The PDK used here is ASAP7 with modified .lib files: the timing, capacitance and power values were changed, while the .lef, .gds and wire RC files are unchanged. All results below are for the modified .lib, and differ from what the original PDK gives.

[src/rtl/icon_tx_queue_if.sv]
// Shared channel types and the ALU-to-interconnect handshake bundle
// seen by the per-unit transmit queue.
package icon_pkg;
  localparam int LOG2_NUM_EXEC_UNITS = 2;

  typedef struct packed {
    logic [LOG2_NUM_EXEC_UNITS-1:0] euidx;
    logic [5:0]                     reg_idx;
  } type_exec_unit_addr;

  typedef logic [31:0] type_exec_unit_data;

  typedef struct packed {
    type_exec_unit_data opd_data;
    type_exec_unit_addr opd_addr;
    logic               opd_valid;
  } type_alu_channel_tx;

  typedef struct packed {
    type_exec_unit_addr addr;
    type_exec_unit_data data;
    logic               valid;
  } type_icon_tx_channel;

  typedef struct packed {
    logic success;
  } type_icon_rx_channel;
endpackage

interface icon_tx_queue_if #(
  parameter int LOG2_DEPTH = 2
);
  import icon_pkg::*;

  logic                i_flush;
  type_alu_channel_tx  i_alu_tx;
  logic                o_alu_ready;
  type_icon_tx_channel o_icon_tx;
  type_icon_rx_channel i_icon_rx;
  logic [LOG2_DEPTH:0] o_count;

  // slave is the queue itself; master is the ALU/interconnect side
  modport slave (
    input  i_flush, i_alu_tx, i_icon_rx,
    output o_alu_ready, o_icon_tx, o_count
  );
  modport master (
    output i_flush, i_alu_tx, i_icon_rx,
    input  o_alu_ready, o_icon_tx, o_count
  );
endinterface

[src/rtl/icon_tx_queue.sv]
// Circular FIFO holding ALU results bound for foreign execution units until
// the interconnect accepts the head entry; results for the owning unit are dropped.
module icon_tx_queue
  import icon_pkg::*;
#(
  parameter int                             LOG2_DEPTH = 2,
  parameter logic [LOG2_NUM_EXEC_UNITS-1:0] EU_IDX     = LOG2_NUM_EXEC_UNITS'(0)
) (
  input  logic          clk,
  input  logic          reset,
  icon_tx_queue_if.slave q
);

  localparam int DEPTH = 32'd1 << LOG2_DEPTH;
  localparam logic [LOG2_DEPTH:0]   DEPTH_C = (LOG2_DEPTH+1)'(DEPTH);
  localparam logic [LOG2_DEPTH:0]   CNT_ONE = (LOG2_DEPTH+1)'(1);
  localparam logic [LOG2_DEPTH-1:0] PTR_ONE = (LOG2_DEPTH)'(1);

  typedef struct packed {
    type_exec_unit_addr addr;
    type_exec_unit_data data;
  } entry_t;

  entry_t                mem_r [DEPTH];
  logic [LOG2_DEPTH-1:0] wr_ptr_r;
  logic [LOG2_DEPTH-1:0] rd_ptr_r;
  logic [LOG2_DEPTH:0]   count_r;
  logic [LOG2_DEPTH:0]   count_nxt_s;
  logic                  full_s;
  logic                  empty_s;
  logic                  local_s;
  logic                  pop_s;
  logic                  push_s;

  assign full_s  = (count_r == DEPTH_C);
  assign empty_s = (count_r == {(LOG2_DEPTH+1){1'b0}});
  assign local_s = (q.i_alu_tx.opd_addr.euidx == EU_IDX);
  assign pop_s   = !empty_s && q.i_icon_rx.success;
  // A full queue still accepts when the head leaves in the same cycle
  assign q.o_alu_ready = !full_s || pop_s;
  assign push_s  = q.i_alu_tx.opd_valid && !local_s && q.o_alu_ready;
  assign q.o_count = count_r;

  // Occupancy next-state from the push/pop pair
  always_comb begin
    count_nxt_s = count_r;
    case ({push_s, pop_s})
      2'b10:   count_nxt_s = count_r + CNT_ONE;
      2'b01:   count_nxt_s = count_r - CNT_ONE;
      default: count_nxt_s = count_r;
    endcase
  end

  // Head presentation, forced to zero while the queue is empty
  always_comb begin
    q.o_icon_tx = '0;
    if (!empty_s) begin
      q.o_icon_tx.addr  = mem_r[rd_ptr_r].addr;
      q.o_icon_tx.data  = mem_r[rd_ptr_r].data;
      q.o_icon_tx.valid = 1'b1;
    end else begin
      q.o_icon_tx = '0;
    end
  end

  // Pointer and occupancy state; flush wins over any simultaneous push/pop
  always_ff @(posedge clk or posedge reset) begin
    if (reset) begin
      wr_ptr_r <= {LOG2_DEPTH{1'b0}};
      rd_ptr_r <= {LOG2_DEPTH{1'b0}};
      count_r  <= {(LOG2_DEPTH+1){1'b0}};
    end else if (q.i_flush) begin
      wr_ptr_r <= {LOG2_DEPTH{1'b0}};
      rd_ptr_r <= {LOG2_DEPTH{1'b0}};
      count_r  <= {(LOG2_DEPTH+1){1'b0}};
    end else begin
      if (push_s) begin
        wr_ptr_r <= wr_ptr_r + PTR_ONE;
      end
      if (pop_s) begin
        rd_ptr_r <= rd_ptr_r + PTR_ONE;
      end
      count_r <= count_nxt_s;
    end
  end

  // Entry storage; contents are don't-care outside the live window
  always_ff @(posedge clk) begin
    if (push_s) begin
      mem_r[wr_ptr_r] <= '{addr: q.i_alu_tx.opd_addr, data: q.i_alu_tx.opd_data};
    end
  end

endmodule

[src/flat_wrapper.sv]
// flat-port wrapper written by rule: the top's interface ports become plain ports
module icon_tx_queue_flat import icon_pkg::*;
#(
  parameter int                             LOG2_DEPTH = 2,
  parameter logic [LOG2_NUM_EXEC_UNITS-1:0] EU_IDX     = LOG2_NUM_EXEC_UNITS'(0)
)
  (clk, reset, q_i_flush, q_i_alu_tx, q_i_icon_rx, q_o_alu_ready, q_o_icon_tx, q_o_count);
  icon_tx_queue_if #(.LOG2_DEPTH(LOG2_DEPTH)) q_i ();
  input  logic clk;
  input  logic reset;
  input wire logic [$bits(q_i.i_flush)-1:0] q_i_flush;
  input wire logic [$bits(q_i.i_alu_tx)-1:0] q_i_alu_tx;
  input wire logic [$bits(q_i.i_icon_rx)-1:0] q_i_icon_rx;
  output wire logic [$bits(q_i.o_alu_ready)-1:0] q_o_alu_ready;
  output wire logic [$bits(q_i.o_icon_tx)-1:0] q_o_icon_tx;
  output wire logic [$bits(q_i.o_count)-1:0] q_o_count;
  assign q_i.i_flush = q_i_flush;
  assign q_i.i_alu_tx = q_i_alu_tx;
  assign q_i.i_icon_rx = q_i_icon_rx;
  assign q_o_alu_ready = q_i.o_alu_ready;
  assign q_o_icon_tx = q_i.o_icon_tx;
  assign q_o_count = q_i.o_count;
  icon_tx_queue #(.LOG2_DEPTH(LOG2_DEPTH), .EU_IDX(EU_IDX)) u_core (.clk(clk), .reset(reset), .q(q_i));
endmodule
[config.mk]
export PLATFORM = asap7
export DESIGN_NAME = icon_tx_queue_flat
export DESIGN_NICKNAME = d
export VERILOG_FILES = /design/src/rtl/icon_tx_queue_if.sv /design/src/rtl/icon_tx_queue.sv /design/src/flat_wrapper.sv
export SDC_FILE = /design/constraint.sdc
export NUM_CORES = 1
export LEC_CHECK = 0
export BC_NLDM_LIB_FILES = /design/modified/asap7sc7p5t_AO_RVT_FF_nldm_211120.lib /design/modified/asap7sc7p5t_INVBUF_RVT_FF_nldm_220122.lib /design/modified/asap7sc7p5t_OA_RVT_FF_nldm_211120.lib /design/modified/asap7sc7p5t_SIMPLE_RVT_FF_nldm_211120.lib /design/modified/asap7sc7p5t_SEQ_RVT_FF_nldm_220123.lib
export BUFFER_PORTS_ARGS = -buffer_cell BUFx2_ASAP7_75t_R
export CAP_MARGIN = 20
export CORE_MARGIN = 1
export CORE_UTILIZATION = 32
export CORNER = BC
export CTS_CLUSTER_SIZE = 12
export DETAILED_ROUTE_END_ITERATION = 10
export PLACE_DENSITY = 0.64
export SYNTH_ARGS = -nofsm -noshare
export SYNTH_HDL_FRONTEND = slang
export SYNTH_SLANG_ARGS = --single-unit
[constraint.sdc]
# times in ps, capacitances in fF
create_clock -name clk -period 165 [get_ports clk]
set_input_delay 16.5 -clock clk [delete_from_list [all_inputs] [get_ports clk]]
set_output_delay 16.5 -clock clk [all_outputs]
set_load 1 [all_outputs]
[asap7_excerpts/config.mk]
# Excerpt of asap7/config.mk
# The design's config.mk overrides what is set with ?=.
export DONT_USE_CELLS          = *x1p*_ASAP7* *xp*_ASAP7*
export DONT_USE_CELLS          += SDF* ICG*
export MIN_ROUTING_LAYER       ?= M2
export MIN_CLK_ROUTING_LAYER   ?= M4
export MAX_ROUTING_LAYER       ?= M7
[asap7_excerpts/tech.lef]
# Excerpt of asap7/lef/asap7_tech_1x_201209.lef
LAYER M1
  TYPE ROUTING ;
  DIRECTION VERTICAL ;
  PITCH 0.036 ;
  WIDTH 0.018 ;
END M1
LAYER M2
  TYPE ROUTING ;
  DIRECTION HORIZONTAL ;
  WIDTH 0.018 ;
  PITCH 0.045 0.036 ;
END M2
LAYER M3
  TYPE ROUTING ;
  DIRECTION VERTICAL ;
  PITCH 0.036 ;
  WIDTH 0.018 ;
END M3
LAYER M4
  TYPE ROUTING ;
  DIRECTION HORIZONTAL ;
  PITCH 0.048 ;
  WIDTH 0.024 ;
END M4
LAYER M5
  TYPE ROUTING ;
  DIRECTION VERTICAL ;
  PITCH 0.048 ;
  WIDTH 0.024 ;
END M5
LAYER M6
  TYPE ROUTING ;
  DIRECTION HORIZONTAL ;
  PITCH 0.064 ;
  WIDTH 0.032 ;
END M6
LAYER M7
  TYPE ROUTING ;
  DIRECTION VERTICAL ;
  PITCH 0.064 ;
  WIDTH 0.032 ;
  TYPE ROUTING ;
  DIRECTION VERTICAL ;
END M7
# Excerpt of asap7/lef/asap7sc7p5t_28_R_1x_220121a.lef
SITE asap7sc7p5t
  CLASS CORE ;
  SIZE 0.054 BY 0.270 ;
END asap7sc7p5t
[asap7_excerpts/setRC.tcl]
# Excerpt of asap7/setRC.tcl
# kohm/um and fF/um, for estimates until the routed wires are extracted.
set_layer_rc -layer M2 -resistance 4.62311E-02 -capacitance 1.84542E-01
set_layer_rc -layer M3 -resistance 3.63251E-02 -capacitance 1.53955E-01
set_layer_rc -layer M4 -resistance 2.03083E-02 -capacitance 1.89434E-01
set_layer_rc -layer M5 -resistance 1.93005E-02 -capacitance 1.71593E-01
set_layer_rc -layer M6 -resistance 1.18619E-02 -capacitance 1.76146E-01
set_layer_rc -layer M7 -resistance 1.25311E-02 -capacitance 1.47030E-01
set_wire_rc -signal -resistance 3.23151E-02 -capacitance 1.73323E-01
set_wire_rc -clock -resistance 5.13971E-02 -capacitance 1.44549E-01
[asap7_excerpts/modified/cells.lib]
/* modified .lib (not the original values) */
/* Excerpt of the modified library that the flow read. Cells: for some kinds of gate, the type with
   the most total area after synthesis (run 1). Some cells of the worst setup path after synthesis
   (run 1) are included. Some of that path's arcs have their delay table, with only the index points
   near the path's slews and loads. The other tables are samples, cut to their first index points.
   All files have the units and conditions of the first. Other cells, attributes and tables are
   omitted. */
/* /design/modified/asap7sc7p5t_AO_RVT_FF_nldm_211120.lib (modified) */
library (asap7sc7p5t_AO_RVT_FF_nldm_211120) {
  delay_model : table_lookup;
  capacitive_load_unit (1,ff);
  leakage_power_unit : "1pW";
  time_unit : "1ps";
  voltage_unit : "1V";
  input_threshold_pct_fall : 50;
  input_threshold_pct_rise : 50;
  nom_voltage : 0.77;
  output_threshold_pct_fall : 50;
  output_threshold_pct_rise : 50;
  slew_lower_threshold_pct_fall : 10;
  slew_lower_threshold_pct_rise : 10;
  slew_upper_threshold_pct_fall : 90;
  slew_upper_threshold_pct_rise : 90;
  lu_table_template (delay_template_7x7_x1) {
    variable_1 : input_net_transition;
    variable_2 : total_output_net_capacitance;
  }
  power_lut_template (power_template_7x7_x1) {
    variable_1 : input_transition_time;
    variable_2 : total_output_net_capacitance;
  }
  cell (AO21x1_ASAP7_75t_R) {
    area : 0.08748;
    leakage_power () {
      value : 143.526;
    }
    pin (Y) {
      direction : output;
      function : "(A1 * A2) + (B)";
      max_capacitance : 46.08;
      timing () {
        related_pin : "A2";
        timing_sense : positive_unate;
        timing_type : combinational;
        cell_rise (delay_template_7x7_x1) {
          index_1 ("5, 10");
          index_2 ("0.72, 1.44");
          values ( \
            "12.5144, 14.8075", \
            "13.9107, 16.2007" \
          );
        }
      }
      internal_power () {
        related_pin : "B";
        when : "(!A1 * !A2)";
        rise_power (power_template_7x7_x1) {
          index_1 ("5, 10");
          index_2 ("0.72, 1.44, 2.88");
          values ( \
            "0.102142, 0.106947, 0.111114", \
            "0.0972372, 0.101191, 0.105504" \
          );
        }
      }
    }
    pin (A1) {
      direction : input;
      capacitance : 0.415405;
    }
    pin (A2) {
      direction : input;
      capacitance : 0.424896;
    }
    pin (B) {
      direction : input;
      capacitance : 0.42509;
    }
  }
}
/* /design/modified/asap7sc7p5t_INVBUF_RVT_FF_nldm_220122.lib (modified) */
library (asap7sc7p5t_INVBUF_RVT_FF_nldm_211120) {
  lu_table_template (delay_template_7x7_x1) {
    variable_1 : input_net_transition;
    variable_2 : total_output_net_capacitance;
  }
  power_lut_template (power_template_7x7_x1) {
    variable_1 : input_transition_time;
    variable_2 : total_output_net_capacitance;
  }
  cell (BUFx2_ASAP7_75t_R) {
    area : 0.0729;
    leakage_power () {
      value : 104.374;
    }
    pin (Y) {
      direction : output;
      function : "A";
      max_capacitance : 92.16;
      internal_power () {
        related_pin : "A";
        rise_power (power_template_7x7_x1) {
          index_1 ("5, 10");
          index_2 ("1.44, 2.88");
          values ( \
            "0.274875, 0.287419", \
            "0.266647, 0.27757" \
          );
        }
      }
    }
    pin (A) {
      direction : input;
      capacitance : 0.577042;
    }
  }
  cell (BUFx3_ASAP7_75t_R) {
    area : 0.08748;
    pin (Y) {
      direction : output;
      function : "A";
      max_capacitance : 92.16;
      timing () {
        related_pin : "A";
        timing_sense : positive_unate;
        timing_type : combinational;
        cell_rise (delay_template_7x7_x1) {
          index_1 ("20, 40, 80");
          index_2 ("1.44, 2.88, 5.76, 11.52");
          values ( \
            "10.4448, 11.5467, 13.4603, 16.9346", \
            "12.802, 13.9448, 15.8799, 19.4152", \
            "15.8466, 17.0662, 19.0535, 22.6022" \
          );
        }
      }
    }
    pin (A) {
      direction : input;
      capacitance : 0.693513;
    }
  }
  cell (INVx1_ASAP7_75t_R) {
    area : 0.04374;
    leakage_power () {
      value : 60.9923;
    }
    pin (Y) {
      direction : output;
      function : "!A";
      max_capacitance : 46.08;
      timing () {
        related_pin : "A";
        timing_sense : negative_unate;
        timing_type : combinational;
        cell_rise (delay_template_7x7_x1) {
          index_1 ("5, 10, 20");
          index_2 ("0.72, 1.44, 2.88");
          values ( \
            "4.73622, 6.5371, 10.0635", \
            "6.08402, 8.07062, 11.5811", \
            "7.99143, 10.6302, 14.7884" \
          );
        }
      }
    }
    pin (A) {
      direction : input;
      capacitance : 0.690553;
    }
  }
}
/* /design/modified/asap7sc7p5t_OA_RVT_FF_nldm_211120.lib (modified) */
library (asap7sc7p5t_OA_RVT_FF_nldm_211120) {
  lu_table_template (delay_template_7x7_x1) {
    variable_1 : input_net_transition;
    variable_2 : total_output_net_capacitance;
  }
  cell (OA211x2_ASAP7_75t_R) {
    area : 0.11664;
    leakage_power () {
      value : 130.745;
    }
    pin (Y) {
      direction : output;
      function : "(A1 * B * C) + (A2 * B * C)";
      max_capacitance : 92.16;
      timing () {
        related_pin : "A2";
        timing_sense : positive_unate;
        timing_type : combinational;
        cell_fall (delay_template_7x7_x1) {
          index_1 ("5, 10, 20");
          index_2 ("1.44, 2.88");
          values ( \
            "20.4809, 23.0544", \
            "21.6729, 24.2361", \
            "24.4874, 27.0509" \
          );
        }
      }
    }
    pin (A1) {
      direction : input;
      capacitance : 0.384228;
    }
    pin (A2) {
      direction : input;
      capacitance : 0.404997;
    }
    pin (B) {
      direction : input;
      capacitance : 0.310282;
    }
    pin (C) {
      direction : input;
      capacitance : 0.317555;
    }
  }
}
/* /design/modified/asap7sc7p5t_SIMPLE_RVT_FF_nldm_211120.lib (modified) */
library (asap7sc7p5t_SIMPLE_RVT_FF_nldm_250407) {
  lu_table_template (delay_template_7x7) {
    variable_1 : input_net_transition;
    variable_2 : total_output_net_capacitance;
  }
  cell (AND3x1_ASAP7_75t_R) {
    area : 0.08748;
    cell_leakage_power : 84.4718;
    leakage_power () {
      value : 84.4718;
    }
    pin (Y) {
      direction : output;
      function : "(A * B * C)";
      max_capacitance : 46.08;
      timing () {
        related_pin : "A";
        timing_sense : positive_unate;
        timing_type : combinational;
        cell_rise (delay_template_7x7) {
          index_1 ("5, 10");
          index_2 ("0.72, 1.44");
          values ( \
            "11.8655, 13.7939", \
            "12.8114, 14.7291" \
          );
        }
      }
    }
    pin (A) {
      direction : input;
      capacitance : 0.58799;
    }
    pin (B) {
      direction : input;
      capacitance : 0.551202;
    }
    pin (C) {
      direction : input;
      capacitance : 0.580875;
    }
  }
  cell (NAND2x1_ASAP7_75t_R) {
    area : 0.08748;
    cell_leakage_power : 86.8971;
    leakage_power () {
      value : 86.8971;
    }
    pin (Y) {
      direction : output;
      function : "(!A) + (!B)";
      max_capacitance : 46.08;
    }
    pin (A) {
      direction : input;
      capacitance : 0.798445;
    }
    pin (B) {
      direction : input;
      capacitance : 0.799607;
    }
  }
  cell (NAND2x2_ASAP7_75t_R) {
    area : 0.1458;
    pin (Y) {
      direction : output;
      function : "(!A) + (!B)";
      max_capacitance : 92.16;
      timing () {
        related_pin : "B";
        timing_sense : negative_unate;
        timing_type : combinational;
        cell_rise (delay_template_7x7) {
          index_1 ("5, 10");
          index_2 ("1.44, 2.88, 5.76, 11.52");
          values ( \
            "7.92819, 10.5531, 15.5414, 25.2097", \
            "9.90371, 12.5524, 17.5644, 27.2973" \
          );
        }
      }
    }
    pin (A) {
      direction : input;
      capacitance : 1.55333;
    }
    pin (B) {
      direction : input;
      capacitance : 1.6441;
    }
  }
  cell (NOR3x1_ASAP7_75t_R) {
    area : 0.16038;
    cell_leakage_power : 82.4274;
    leakage_power () {
      value : 82.4274;
    }
    pin (Y) {
      direction : output;
      function : "(!A * !B * !C)";
      max_capacitance : 46.08;
      timing () {
        related_pin : "A";
        timing_sense : negative_unate;
        timing_type : combinational;
        cell_rise (delay_template_7x7) {
          index_1 ("5, 10, 20");
          index_2 ("0.72, 1.44");
          values ( \
            "4.32241, 5.65229", \
            "5.20028, 6.54799", \
            "6.30939, 8.08348" \
          );
        }
      }
    }
    pin (A) {
      direction : input;
      capacitance : 1.01901;
    }
    pin (B) {
      direction : input;
      capacitance : 0.991508;
    }
    pin (C) {
      direction : input;
      capacitance : 0.963612;
    }
  }
  cell (OR2x2_ASAP7_75t_R) {
    area : 0.08748;
    pin (Y) {
      direction : output;
      function : "(A) + (B)";
      max_capacitance : 92.16;
      timing () {
        related_pin : "A";
        timing_sense : positive_unate;
        timing_type : combinational;
        cell_fall (delay_template_7x7) {
          index_1 ("5, 10, 20");
          index_2 ("1.44, 2.88");
          values ( \
            "11.3017, 12.9726", \
            "12.1081, 13.7776", \
            "13.6279, 15.298" \
          );
        }
      }
    }
    pin (A) {
      direction : input;
      capacitance : 0.407624;
    }
    pin (B) {
      direction : input;
      capacitance : 0.40615;
    }
  }
  cell (OR3x1_ASAP7_75t_R) {
    area : 0.08748;
    cell_leakage_power : 109.21;
    leakage_power () {
      value : 109.21;
    }
    pin (Y) {
      direction : output;
      function : "(A) + (B) + (C)";
      max_capacitance : 46.08;
    }
    pin (A) {
      direction : input;
      capacitance : 0.464123;
    }
    pin (B) {
      direction : input;
      capacitance : 0.435363;
    }
    pin (C) {
      direction : input;
      capacitance : 0.45885;
    }
  }
  cell (TIEHIx1_ASAP7_75t_R) {
    area : 0.04374;
    cell_leakage_power : 0.864846;
    leakage_power () {
      value : 0.864846;
    }
    pin (H) {
      direction : output;
      function : "1";
    }
  }
  cell (XNOR2x2_ASAP7_75t_R) {
    area : 0.16038;
    cell_leakage_power : 151.278;
    leakage_power () {
      value : 151.278;
    }
    pin (Y) {
      direction : output;
      function : "(A * B) + (!A * !B)";
      max_capacitance : 92.16;
      timing () {
        related_pin : "A";
        timing_sense : non_unate;
        timing_type : combinational;
        cell_rise (delay_template_7x7) {
          index_1 ("5, 10");
          index_2 ("1.44, 2.88");
          values ( \
            "19.0765, 21.1625", \
            "20.1394, 22.2304" \
          );
        }
      }
    }
    pin (A) {
      direction : input;
      capacitance : 0.779213;
    }
    pin (B) {
      direction : input;
      capacitance : 0.730325;
    }
  }
}
/* /design/modified/asap7sc7p5t_SEQ_RVT_FF_nldm_220123.lib (modified) */
library (asap7sc7p5t_SEQ_RVT_FF_nldm_220123) {
  lu_table_template (delay_template_7x7) {
    variable_1 : input_net_transition;
    variable_2 : total_output_net_capacitance;
  }
  power_lut_template (passive_power_template_7x1) {
    variable_1 : input_transition_time;
  }
  cell (DFFASRHQNx1_ASAP7_75t_R) {
    area : 0.37908;
    pin (QN) {
      direction : output;
      function : "IQN";
      max_capacitance : 46.08;
      timing () {
        related_pin : "CLK";
        timing_sense : non_unate;
        timing_type : rising_edge;
        cell_fall (delay_template_7x7) {
          index_1 ("5, 10, 20");
          index_2 ("0.72, 1.44");
          values ( \
            "44.9226, 49.7421", \
            "46.8072, 51.6328", \
            "50.2539, 55.0719" \
          );
        }
      }
    }
    pin (CLK) {
      direction : input;
      capacitance : 0.457868;
    }
    pin (D) {
      direction : input;
      capacitance : 0.56732;
    }
    pin (RESETN) {
      direction : input;
      capacitance : 0.730647;
    }
    pin (SETN) {
      direction : input;
      capacitance : 1.05966;
    }
    ff (IQN,IQNN) {
      clear : "!SETN";
      clocked_on : "CLK";
      next_state : "!D";
      preset : "!RESETN";
    }
  }
  cell (DFFHQNx1_ASAP7_75t_R) {
    area : 0.2916;
    leakage_power () {
      value : 236.596;
    }
    pin (QN) {
      direction : output;
      function : "IQN";
      max_capacitance : 46.08;
    }
    pin (CLK) {
      direction : input;
      capacitance : 0.475029;
      internal_power () {
        when : "(!D * !QN)";
        fall_power (passive_power_template_7x1) {
          index_1 ("5, 10");
          values ( \
            "0.620447, 0.615439" \
          );
        }
      }
    }
    pin (D) {
      direction : input;
      capacitance : 0.565429;
    }
    ff (IQN,IQNN) {
      clocked_on : "CLK";
      next_state : "!D";
    }
  }
}
# results with the modified .lib
Yosys cells after proc, flatten, opt, wreduce, memory -nomap -nowiden. Memory sizes are Yosys's and may differ from the RTL's. Cells that the tools add are included. W data, S select, Z words.

Reduce and logical (&&, ||, !) cells: 12. Equal/unequal tests: 3. Muxes and demuxes: 9. $add $sub $neg: 4.

Operator list (number): $mux W41 (1); $mux W2 (4); $pmux W3 S2 (1); $add A2 B1 Y2 const B (2); $reduce_bool A2 Y1 (2); $add A3 B1 Y3 const B (1); $eq A3 B3 Y1 const B (1); $logic_and A1 B1 Y1 (3); $logic_not A1 Y1 (3); $logic_not A3 Y1 (1); $mux W3 (1); $reduce_bool A3 Y1 (1); $sub A3 B1 Y3 const B (1); $eq A2 B1 Y1 const B (1); $eq A2 B2 Y1 const B (1); $logic_not A2 Y1 (1); $mux W1 (2); $logic_or A1 B1 Y1 (1).

Output and inout bits: 45. Bits of input ports: 45. Memories kept: 1. Register bits: 7. Memory bits (writable): 160.

Memories: u_core.mem_r (depth 4, bits a word 40, rd ports 1, clocked after memory_dff 0, wr ports 1, RTL line icon_tx_queue.sv:24) `entry_t mem_r [DEPTH];`.

Longest topological paths before layout. Gate-level depths: netlist (run 1).

Word-level depth: 8. Gate-level depth with buffers: 8. Gate-level depth less buffers: 4.

Worst setup path after synthesis (run 1). No wires, ideal clock.

Path kind: reg-to-reg. Start: register u_core.count_r[2], in the netlist u_core.q.o_count[2]. End: memory u_core.mem_r[1][30] in the netlist's numbering. Path buffers: 4. Slack: 1.3 ps. Data arrival time: 145.6 ps. Cell stages (with the launch flop): 9. Path through: DFFASRHQNx1 -> BUFx2 -> OR2x2 -> OA211x2 -> BUFx3 -> NAND2x2 -> BUFx3 -> AO21x1 -> BUFx2.

Word-level cells in the longest chain between the ends: 7.

RTL lines: from (decl) (RTL line icon_tx_queue.sv:27) `logic [LOG2_DEPTH:0] count_r;`; from (signal assigned) (RTL line icon_tx_queue.sv:71) `count_r <= {(LOG2_DEPTH+1){1'b0}};`; from (signal assigned) (RTL line icon_tx_queue.sv:75) `count_r <= {(LOG2_DEPTH+1){1'b0}};`; from (signal assigned) (RTL line icon_tx_queue.sv:83) `count_r <= count_nxt_s;`; $logic_not A3 Y1 (RTL line icon_tx_queue.sv:36) `assign empty_s = (count_r == {(LOG2_DEPTH+1){1'b0}});`; $logic_not A1 Y1 (RTL line icon_tx_queue.sv:38) `assign pop_s = !empty_s && q.i_icon_rx.success;`; $logic_and A1 B1 Y1 (RTL line icon_tx_queue.sv:38); $logic_or A1 B1 Y1 * (RTL line icon_tx_queue.sv:40) `assign q.o_alu_ready = !full_s || pop_s;`; $logic_and A1 B1 Y1 * (RTL line icon_tx_queue.sv:41) `assign push_s = q.i_alu_tx.opd_valid && !local_s && q.o_alu_ready;`; $mux W1 * (RTL line icon_tx_queue.sv:89) `if (push_s) begin`; $mux W1 (implied by the code) * (RTL line icon_tx_queue.sv:90) `mem_r[wr_ptr_r] <= '{addr: q.i_alu_tx.opd_addr, data: q.i_alu_tx.opd_data};`; to (decl) (RTL line icon_tx_queue.sv:24).

Every way passes the cells marked *; elsewhere a longest branch is shown, timed or not.

Worst setup path after layout (run 1).
Start: register u_core.rd_ptr_r[0]. End: output port q_o_icon_tx[6].

Word-level cells in the longest chain between the ends: 2.

RTL lines: from (decl) (RTL line icon_tx_queue.sv:26) `logic [LOG2_DEPTH-1:0] rd_ptr_r;`; from (signal assigned) (RTL line icon_tx_queue.sv:70) `rd_ptr_r <= {LOG2_DEPTH{1'b0}};`; from (signal assigned) (RTL line icon_tx_queue.sv:74) `rd_ptr_r <= {LOG2_DEPTH{1'b0}};`; from (signal assigned) (RTL line icon_tx_queue.sv:81) `rd_ptr_r <= rd_ptr_r + PTR_ONE;`; $mem_v2 Z4 W40; $mux W41 (RTL line icon_tx_queue.sv:57) `if (!empty_s) begin`; to (decl) (RTL line flat_wrapper.sv:15) `output wire logic [$bits(q_i.o_icon_tx)-1:0] q_o_icon_tx;`.

No other way between the ends.

Use of the excerpt's cells after synthesis (run 1).
Instances and area: DFFHQNx1 (number 160, area of all instances 46.656 sq um); BUFx2 (number 158, area of all instances 11.518 sq um); AO21x1 (number 121, area of all instances 10.585 sq um); OA211x2 (number 82, area of all instances 9.564 sq um); AND3x1 (number 85, area of all instances 7.436 sq um); NAND2x1 (number 84, area of all instances 7.348 sq um); INVx1 (number 131, area of all instances 5.730 sq um); OR3x1 (number 43, area of all instances 3.762 sq um); BUFx3 (number 36, area of all instances 3.149 sq um); DFFASRHQNx1 (number 7, area of all instances 2.654 sq um); XNOR2x2 (number 2, area of all instances 0.321 sq um); NAND2x2 (number 2, area of all instances 0.292 sq um); NOR3x1 (number 1, area of all instances 0.160 sq um); OR2x2 (number 1, area of all instances 0.087 sq um); TIEHIx1 (number 1, area of all instances 0.044 sq um); types not in the excerpt (13) (number 151, area of all instances 16.592 sq um); total (number 1065, area of all instances 125.898 sq um).

Worst setup path after synthesis (run 1), arc by arc. No wires, ideal clock.

Path kind: reg-to-reg. Clock arrival at the launching flip-flop: 0.0 ps.

Arcs: DFFASRHQNx1 (pins CLK to QN, transitions rise to fall, input slew 0.0 ps, fanout 1, load capacitance 0.58 fF, cell delay 42.1 ps, output arrival 42.1 ps); BUFx2 (pins A to Y, transitions fall to fall, input slew 16.5 ps, fanout 8, load capacitance 5.44 fF, cell delay 15.0 ps, output arrival 57.0 ps); OR2x2 (pins A to Y, transitions fall to fall, input slew 11.0 ps, fanout 2, load capacitance 0.81 fF, cell delay 11.5 ps, output arrival 68.6 ps); OA211x2 (pins A2 to Y, transitions fall to fall, input slew 4.4 ps, fanout 1, load capacitance 0.69 fF, cell delay 19.0 ps, output arrival 87.6 ps); BUFx3 (pins A to Y, transitions fall to fall, input slew 8.6 ps, fanout 6, load capacitance 4.94 fF, cell delay 11.1 ps, output arrival 98.7 ps); NAND2x2 (pins B to Y, transitions fall to rise, input slew 7.6 ps, fanout 5, load capacitance 3.20 fF, cell delay 12.1 ps, output arrival 110.8 ps); BUFx3 (pins A to Y, transitions rise to rise, input slew 29.2 ps, fanout 10, load capacitance 4.55 fF, cell delay 13.8 ps, output arrival 124.6 ps); AO21x1 (pins A2 to Y, transitions rise to rise, input slew 8.5 ps, fanout 1, load capacitance 0.58 fF, cell delay 13.0 ps, output arrival 137.6 ps); BUFx2 (pins A to Y, transitions rise to rise, input slew 7.0 ps, fanout 1, load capacitance 0.57 fF, cell delay 8.0 ps, output arrival 145.6 ps).

Data arrival time: 145.6 ps. Required time: 146.9 ps. Slack: 1.3 ps.

# results with the modified .lib
==> impl_metrics.json, run 1 <==
{
  "tns_ps": -1255,
  "dr.first_iter.drc_count": 180,
  "nets": 1231,
  "power.density_mw_per_mm2": 33750,
  "rows": 73,
  "relSlewSlack_pct": 82.91,
  "numCtsBuffers": 17,
  "multi_input_area_um2": 55.67,
  "wl_m3_um": 1405,
  "min_period_ps": 199.9,
  "dr_total_vias": 9317,
  "clk_latency_ps": 40,
  "drt-pass1-iter-count": 4,
  "cts_max_path_buffers": 2,
  "max_slew.worst_pin.slew_ps": 54.70,
  "finalClockSkew_ps": 3.226,
  "hp-class": "input port to flop",
  "fmax_mhz": 5004,
  "maxSlewViolCount": 0,
  "grt_overflow": 0,
  "cp_max_fo": 9,
  "ant_nets": 0,
  "grt_pass1_vias": 8432,
  "drive_above_1_share_pct": 43.24,
  "grt_pass1_wl_um": 4432,
  "wl_um": 2936,
  "root_buffer": "BUFx4",
  "critical_path_arrival_ps": 183,
  "post-route-period-util_pct": 121.1,
  "yosysUniqueCellTypes": 28,
  "wl_m2_um": 1265,
  "ys_ff_latch": 167,
  "dpl.hpwl_um": 1785,
  "synth_ff_type": "DFFHQNx1",
  "status": "complete, but fails checks",
  "setup_violations": 41,
  "antenna_cells": 0,
  "crit_required_ps": 149,
  "violations": "setup timing",
  "initial_core_util_pct": 32.32,
  "grt_max_degree": 45,
  "die_y_um": 21.84,
  "wl_per_cell_um": 2.185,
  "gp_congestion": 0.5314,
  "ios": 90,
  "coreArea_um2": 389.5,
  "cts_sinks": 167,
  "viasPerCell": 6.932,
  "die_area_um2": 476.8,
  "finalPower_mw": 5.022,
  "die_w_um": 21.84,
  "grt.total_usage_pct": 7.275,
  "async_flop_share_pct": 4.192,
  "timing.hold.ws_ps": 2.216,
  "worst_slack_ps": -34.86,
  "ctsHtreeMaxLevel": 4,
  "setup.worst_path.class": "flop to output port",
  "worst_setup_path_start_kind": "flop",
  "fill_cells": 1918,
  "placed_area_um2": 126.1,
  "synthTopCellsByArea": "DFFHQNx1, BUFx2, AO21x1",
  "topRoutingLayerUsed": "M5",
  "ff_latch_area_um2": 49.31,
  "area_growth_pct": 18.21,
  "timing.max_cap.violations": 0,
  "yosys_warnings": 1,
  "clk_pin_slew_worst_paths_ps": 9,
  "avgSynthCellArea_um2": 0.1182,
  "crit_path_end_kind": "output port",
  "fin_util_pct": 38.20,
  "grt_setup_unrepaired": "yes",
  "tritoncts": "built",
  "hold_viol_final": 0,
  "syn_area_um2": 125.9,
  "p_leak_nw": 139.3,
  "fin_cells": 1344,
  "dr_wl_m4_um": 206,
  "vdd_drop_max_mv": 11.09,
  "yosysSeqAreaShare_pct": 39.17,
  "synth_top_area_cell": "DFFHQNx1",
  "stdcell_area_um2": 148.8,
  "drc": 0,
  "syn_inst": 1065,
  "port_buffers": 89,
  "synth_top_area_share_pct": 37.06,
  "dp.cells": 1149,
  "pre_cts_slack_ps": 1.513
}
-- routing by layer --
layer / vias up / global-route usage (%)
M1: 3661 / -
M2: 5137 / 17.73
M3: 454 / 14.44
M4: 65 / 1.507
M5: 0 / 1.684
M6: 0 / 0
M7: - / 0
-- timing repair --
item / CTS / global route
pin swaps: 6 / 32
setup buffers: 11 / 11
hold buffers: 127 / 3
cloned: 8 / 5
resized for setup: 58 / 45
endpoints found under the hold margin: 174 / 3
endpoints found under the setup margin: 41 / 103
-- placed cells by master (no fill, tap or decap) --
| master | synthesis | final |
|---|---|---|
| AND2x2 | 4 | 2 |
| AND2x4 | 0 | 2 |
| AND3x1 | 85 | 85 |
| AND4x1 | 1 | 1 |
| AO211x2 | 1 | 1 |
| AO21x1 | 121 | 121 |
| AOI21x1 | 43 | 43 |
| BUFx10 | 0 | 16 |
| BUFx12 | 0 | 2 |
| BUFx12f | 0 | 14 |
| BUFx16f | 0 | 2 |
| BUFx2 | 158 | 197 |
| BUFx3 | 36 | 53 |
| BUFx4 | 0 | 3 |
| BUFx4f | 2 | 5 |
| BUFx6f | 7 | 29 |
| BUFx8 | 0 | 7 |
| DFFASRHQNx1 | 7 | 7 |
| DFFHQNx1 | 160 | 160 |
| INVx1 | 131 | 131 |
| INVx3 | 0 | 1 |
| INVx4 | 0 | 1 |
| NAND2x1 | 84 | 76 |
| NAND2x2 | 2 | 10 |
| NAND3x2 | 0 | 1 |
| NOR2x2 | 0 | 1 |
| NOR3x1 | 1 | 1 |
| OA211x2 | 82 | 82 |
| OA21x2 | 84 | 84 |
| OAI21x1 | 2 | 2 |
| OR2x2 | 1 | 1 |
| OR3x1 | 43 | 43 |
| OR3x4 | 2 | 2 |
| OR4x1 | 2 | 2 |
| OR5x1 | 1 | 1 |
| TIEHIx1 | 1 | 7 |
| XNOR2x2 | 2 | 2 |
-- cells in the mapped netlist, drive strengths merged (2+ instances only) --
master,count
AND2,4
AND3,85
AO21,121
AOI21,43
BUF,203
DFFASRHQN,7
DFFHQN,160
INV,131
NAND2,86
OA21,84
OA211,82
OAI21,2
OR3,45
OR4,2
XNOR2,2
-- layout make-up --
class                           instances  area share, %
Timing Repair Buffer                  299          18.56
Multi-Input combinational cell        563          37.41
Clock buffer                           29          3.880
Clock inverter                          2         0.1078
Inverter                              131          3.850
Tap cell                              146          2.861
Tie cell                                7         0.2057
Sequential cell                       167          33.13
-- report_power, final --
| group | leakage (nW) | internal (mW) | total [mW] | switching (mW) |
|---|---|---|---|---|
| combinational | 91.6 | 0.762 | 1.26 | 0.494 |
| sequential | 40.9 | 1.86 | 2.05 | 0.186 |
| clock | 6.72 | 1.17 | 1.72 | 0.551 |
-- cell families after synthesis --
group	synth area share [%]
other	0.03474
AO/OA/AOI/OAI	27.17
XOR/XNOR	0.2548
AND/OR/NAND/NOR	16.18
buffers and inverters	17.20
flip-flops	39.17
-- flip-flops by register name (all words and copies together), names as in the netlist --
| register | cells |
|---|---|
| u_core.mem_r | 160 |
| u_core.wr_ptr_r | 2 |
| u_core.q.o_count | 3 |
| u_core.rd_ptr_r | 2 |
-- worst paths after layout --
path | depth (start not counted) | startpoint | slack, ps | to
worst max register to register | 7 | u_core.q.o_count[1] | 0.03 | u_core.mem_r[3][13]
min in group asynchronous | 7 | reset | 5 | u_core.q.o_count[1]
worst min register to register | 2 | u_core.mem_r[1][15] | 49 | u_core.mem_r[1][15]
worst max-delay path | 7 | u_core.rd_ptr_r[0] | -35 | q_o_icon_tx[6]
worst min-delay path | 4 | q_i_alu_tx[16] | 2 | u_core.mem_r[3][7]
max in group asynchronous | 7 | reset | 143 | u_core.rd_ptr_r[1]
-- worst max-delay path, stage by stage, from the launching register on --
cell         delay (ps)
DFFASRHQNx1          47
BUFx3                13
BUFx12f              10
BUFx12f              10
NAND2x1               8
OA211x2              24
OA21x2               16
BUFx2                 9
Power figures use the tool's default switching activity.
==> inputs of run 2 (changes only) <==
- ABC_AREA: not set -> 1
# results with the modified .lib
==> impl_metrics.json, run 2 <==
{
  "wl_m2_um": 1195,
  "clk_pin_slew_worst_paths_ps": 8,
  "violations": "setup timing",
  "drc": 0,
  "cp.depth": 7,
  "nets": 1161,
  "gp_congestion": 0.5324,
  "cts_max_path_buffers": 2,
  "stdcell_area_um2": 147.9,
  "rows": 72,
  "yosys-top-cells-count": "AO21x1, NOR2x1, BUFx3, DFFHQNx1, AOI21x1",
  "max_slew.worst_pin.slew_ps": 34.72,
  "layout_common_cells": "AO21x1, BUFx2, NOR2x1",
  "grt_overflow": 0,
  "initial_core_util_pct": 32.37,
  "viasPerCell": 6.584,
  "die_area_um2": 468.0,
  "antenna_cells": 0,
  "post-route-period-util_pct": 118.5,
  "grt_setup_unrepaired": "yes",
  "tns_ps": -1148,
  "synth_top_area_cell": "DFFHQNx1",
  "ios": 90,
  "grt_max_degree": 43,
  "p_leak_nw": 134.5,
  "dr.first_iter.drc_count": 155,
  "syn_area_um2": 123.4,
  "relSlewSlack_pct": 89.15,
  "clk_latency_ps": 42,
  "maxSlewViolCount": 0,
  "ant_nets": 0,
  "reg2reg_from": "u_core.q.o_count[0]",
  "largest_reg_flops": 160,
  "cp_max_fo": 15,
  "async_flop_share_pct": 4.192,
  "status": "complete, but fails checks",
  "synth_ff_type": "DFFHQNx1",
  "area_growth_pct": 19.89,
  "crit_chain": "BUFx3 -> BUFx6f -> BUFx6f -> AO21x1 -> AOI21x1 -> OA21x2 -> BUFx2",
  "wl_per_cell_um": 2.171,
  "critical_path_arrival_ps": 179,
  "top_register": "u_core.mem_r",
  "yosysUniqueCellTypes": 20,
  "grt_pass1_vias": 7362,
  "cts_sinks": 167,
  "die_y_um": 21.63,
  "crit_top_cell": "BUFx6f",
  "crit_end": "q_o_icon_tx[4]",
  "dr_total_vias": 8382,
  "cp-startpoint": "u_core.rd_ptr_r[0]",
  "synth_top_area_share_pct": 37.82,
  "fin_util_pct": 38.81,
  "dr_wl_m4_um": 209,
  "wl_m3_um": 1300,
  "drt-pass1-iter-count": 6,
  "vdd_drop_max_mv": 11.59,
  "yosysSeqAreaShare_pct": 39.97,
  "grt_pass1_wl_um": 3840,
  "fill_cells": 1800,
  "final_common_cell": "AO21x1",
  "crit_path_end_kind": "output port",
  "crit_required_ps": 149,
  "fmax_mhz": 5116,
  "worst_slack_ps": -30.45,
  "die_w_um": 21.63,
  "timing.hold.ws_ps": 0.8373,
  "ctsHtreeMaxLevel": 4,
  "pre_cts_slack_ps": 7.314,
  "dpl.hpwl_um": 1562,
  "max_stage_delay_ps": 52,
  "numCtsBuffers": 17,
  "hp-class": "input port to flop",
  "grt.total_usage_pct": 6.535,
  "yosys_warnings": 1,
  "min_period_ps": 195.5,
  "rrSetupSlack_ps": -7,
  "timing.max_cap.violations": 0,
  "path_buf_inv": 4,
  "cpMaxStageDelayCell": "DFFASRHQNx1",
  "ys_ff_latch": 167,
  "coreArea_um2": 381.1,
  "power.density_mw_per_mm2": 47310,
  "finalPower_mw": 6.998,
  "hold_viol_final": 0,
  "placed_area_um2": 119.0,
  "synthTopCellsByArea": "DFFHQNx1, AO21x1, NOR2x1",
  "root_buffer": "BUFx4",
  "avgSynthCellArea_um2": 0.1265,
  "setup_violations": 95,
  "port_buffers": 89,
  "rr_endpoint": "u_core.mem_r[0][14]",
  "setup.worst_path.class": "flop to output port",
  "cp_top_family": "flip-flops",
  "drive_above_1_share_pct": 38.44,
  "synth_most_common_cell": "AO21x1",
  "finalClockSkew_ps": 4.504,
  "worst_setup_path_start_kind": "flop",
  "syn_inst": 975,
  "fin_cells": 1273,
  "r2r_cells": 10,
  "wl_um": 2764,
  "dp.cells": 1026,
  "tritoncts": "built"
}
[run 2: worst reg2reg max path: cells and delay by family, from the launching register on]
| kind | cells | stage delay [ps] |
|---|---|---|
| buffers and inverters | 6 | 62 |
| flip-flops | 1 | 53 |
| AND/OR/NAND/NOR | 2 | 24 |
| AO/OA/AOI/OAI | 2 | 19 |
[run 2: power by group]
part / leakage, nW / total [mW] / internal, mW / switching, mW
sequential: 39.4 / 2.44 / 2.11 / 0.323
combinational: 88.4 / 2.91 / 1.84 / 1.06
clock: 6.74 / 1.65 / 1.04 / 0.612
total: 135 / 7.00 / 5.00 / 2.00
[run 2: worst min-delay path by stage]
stage | slack, ps | startpoint | endpoint | depth (start not counted)
after floorplan | 10 | q_i_flush | u_core.q.o_count[2] | 1
after global placement | 18 | reset | u_core.rd_ptr_r[1] | 2
after detailed placement | 18 | reset | u_core.rd_ptr_r[1] | 2
after CTS | 0.04 | q_i_alu_tx[2] | u_core.mem_r[1][33] | 4
after global routing | 0.4 | q_i_alu_tx[40] | u_core.mem_r[3][31] | 4
final | 0.8 | q_i_alu_tx[40] | u_core.mem_r[3][31] | 4
[run 2: area by class of cell]
class | count | area (um2) | share of cell area (%)
Multi-Input combinational cell | 566 | 54.41 | 36.79
Sequential cell | 167 | 49.31 | 33.34
Timing Repair Buffer | 336 | 32.89 | 22.24
Clock buffer | 24 | 4.972 | 3.362
Tap cell | 144 | 4.199 | 2.839
Inverter | 21 | 1.079 | 0.7295
Clock inverter | 8 | 0.7290 | 0.4929
Tie cell | 7 | 0.3062 | 0.2070
[run 2: kinds of logic (layout without fill, tap and decap cells)]
group	count (synthesis)	count (layout)	synth area share, %
simple gates	197	198	14.62
buf+inv	242	389	16.72
xor+xnor	1	1	0.1300
other cells	1	7	0.03546
compound gates	367	367	28.52
flops	167	167	39.97
[run 2: timing repair]
action / in CTS / in global routing
gates cloned: 6 / 21
resized for setup: 62 / 90
setup endpoints to repair: 42 / 95
pin swaps: 46 / 63
setup buffers: 11 / 49
hold buffers: 139 / 11
hold endpoints to repair: 173 / 41
[run 2: layer usage]
| metal | GRT usage (%) | share of wire, % |
|---|---|---|
| M2 | 15.74 | 43 |
| M3 | 12.63 | 47 |
| M4 | 1.933 | 7.6 |
| M5 | 1.600 | 2.1 |
| M6 | 0 | 0 |
| M7 | 0 | 0 |
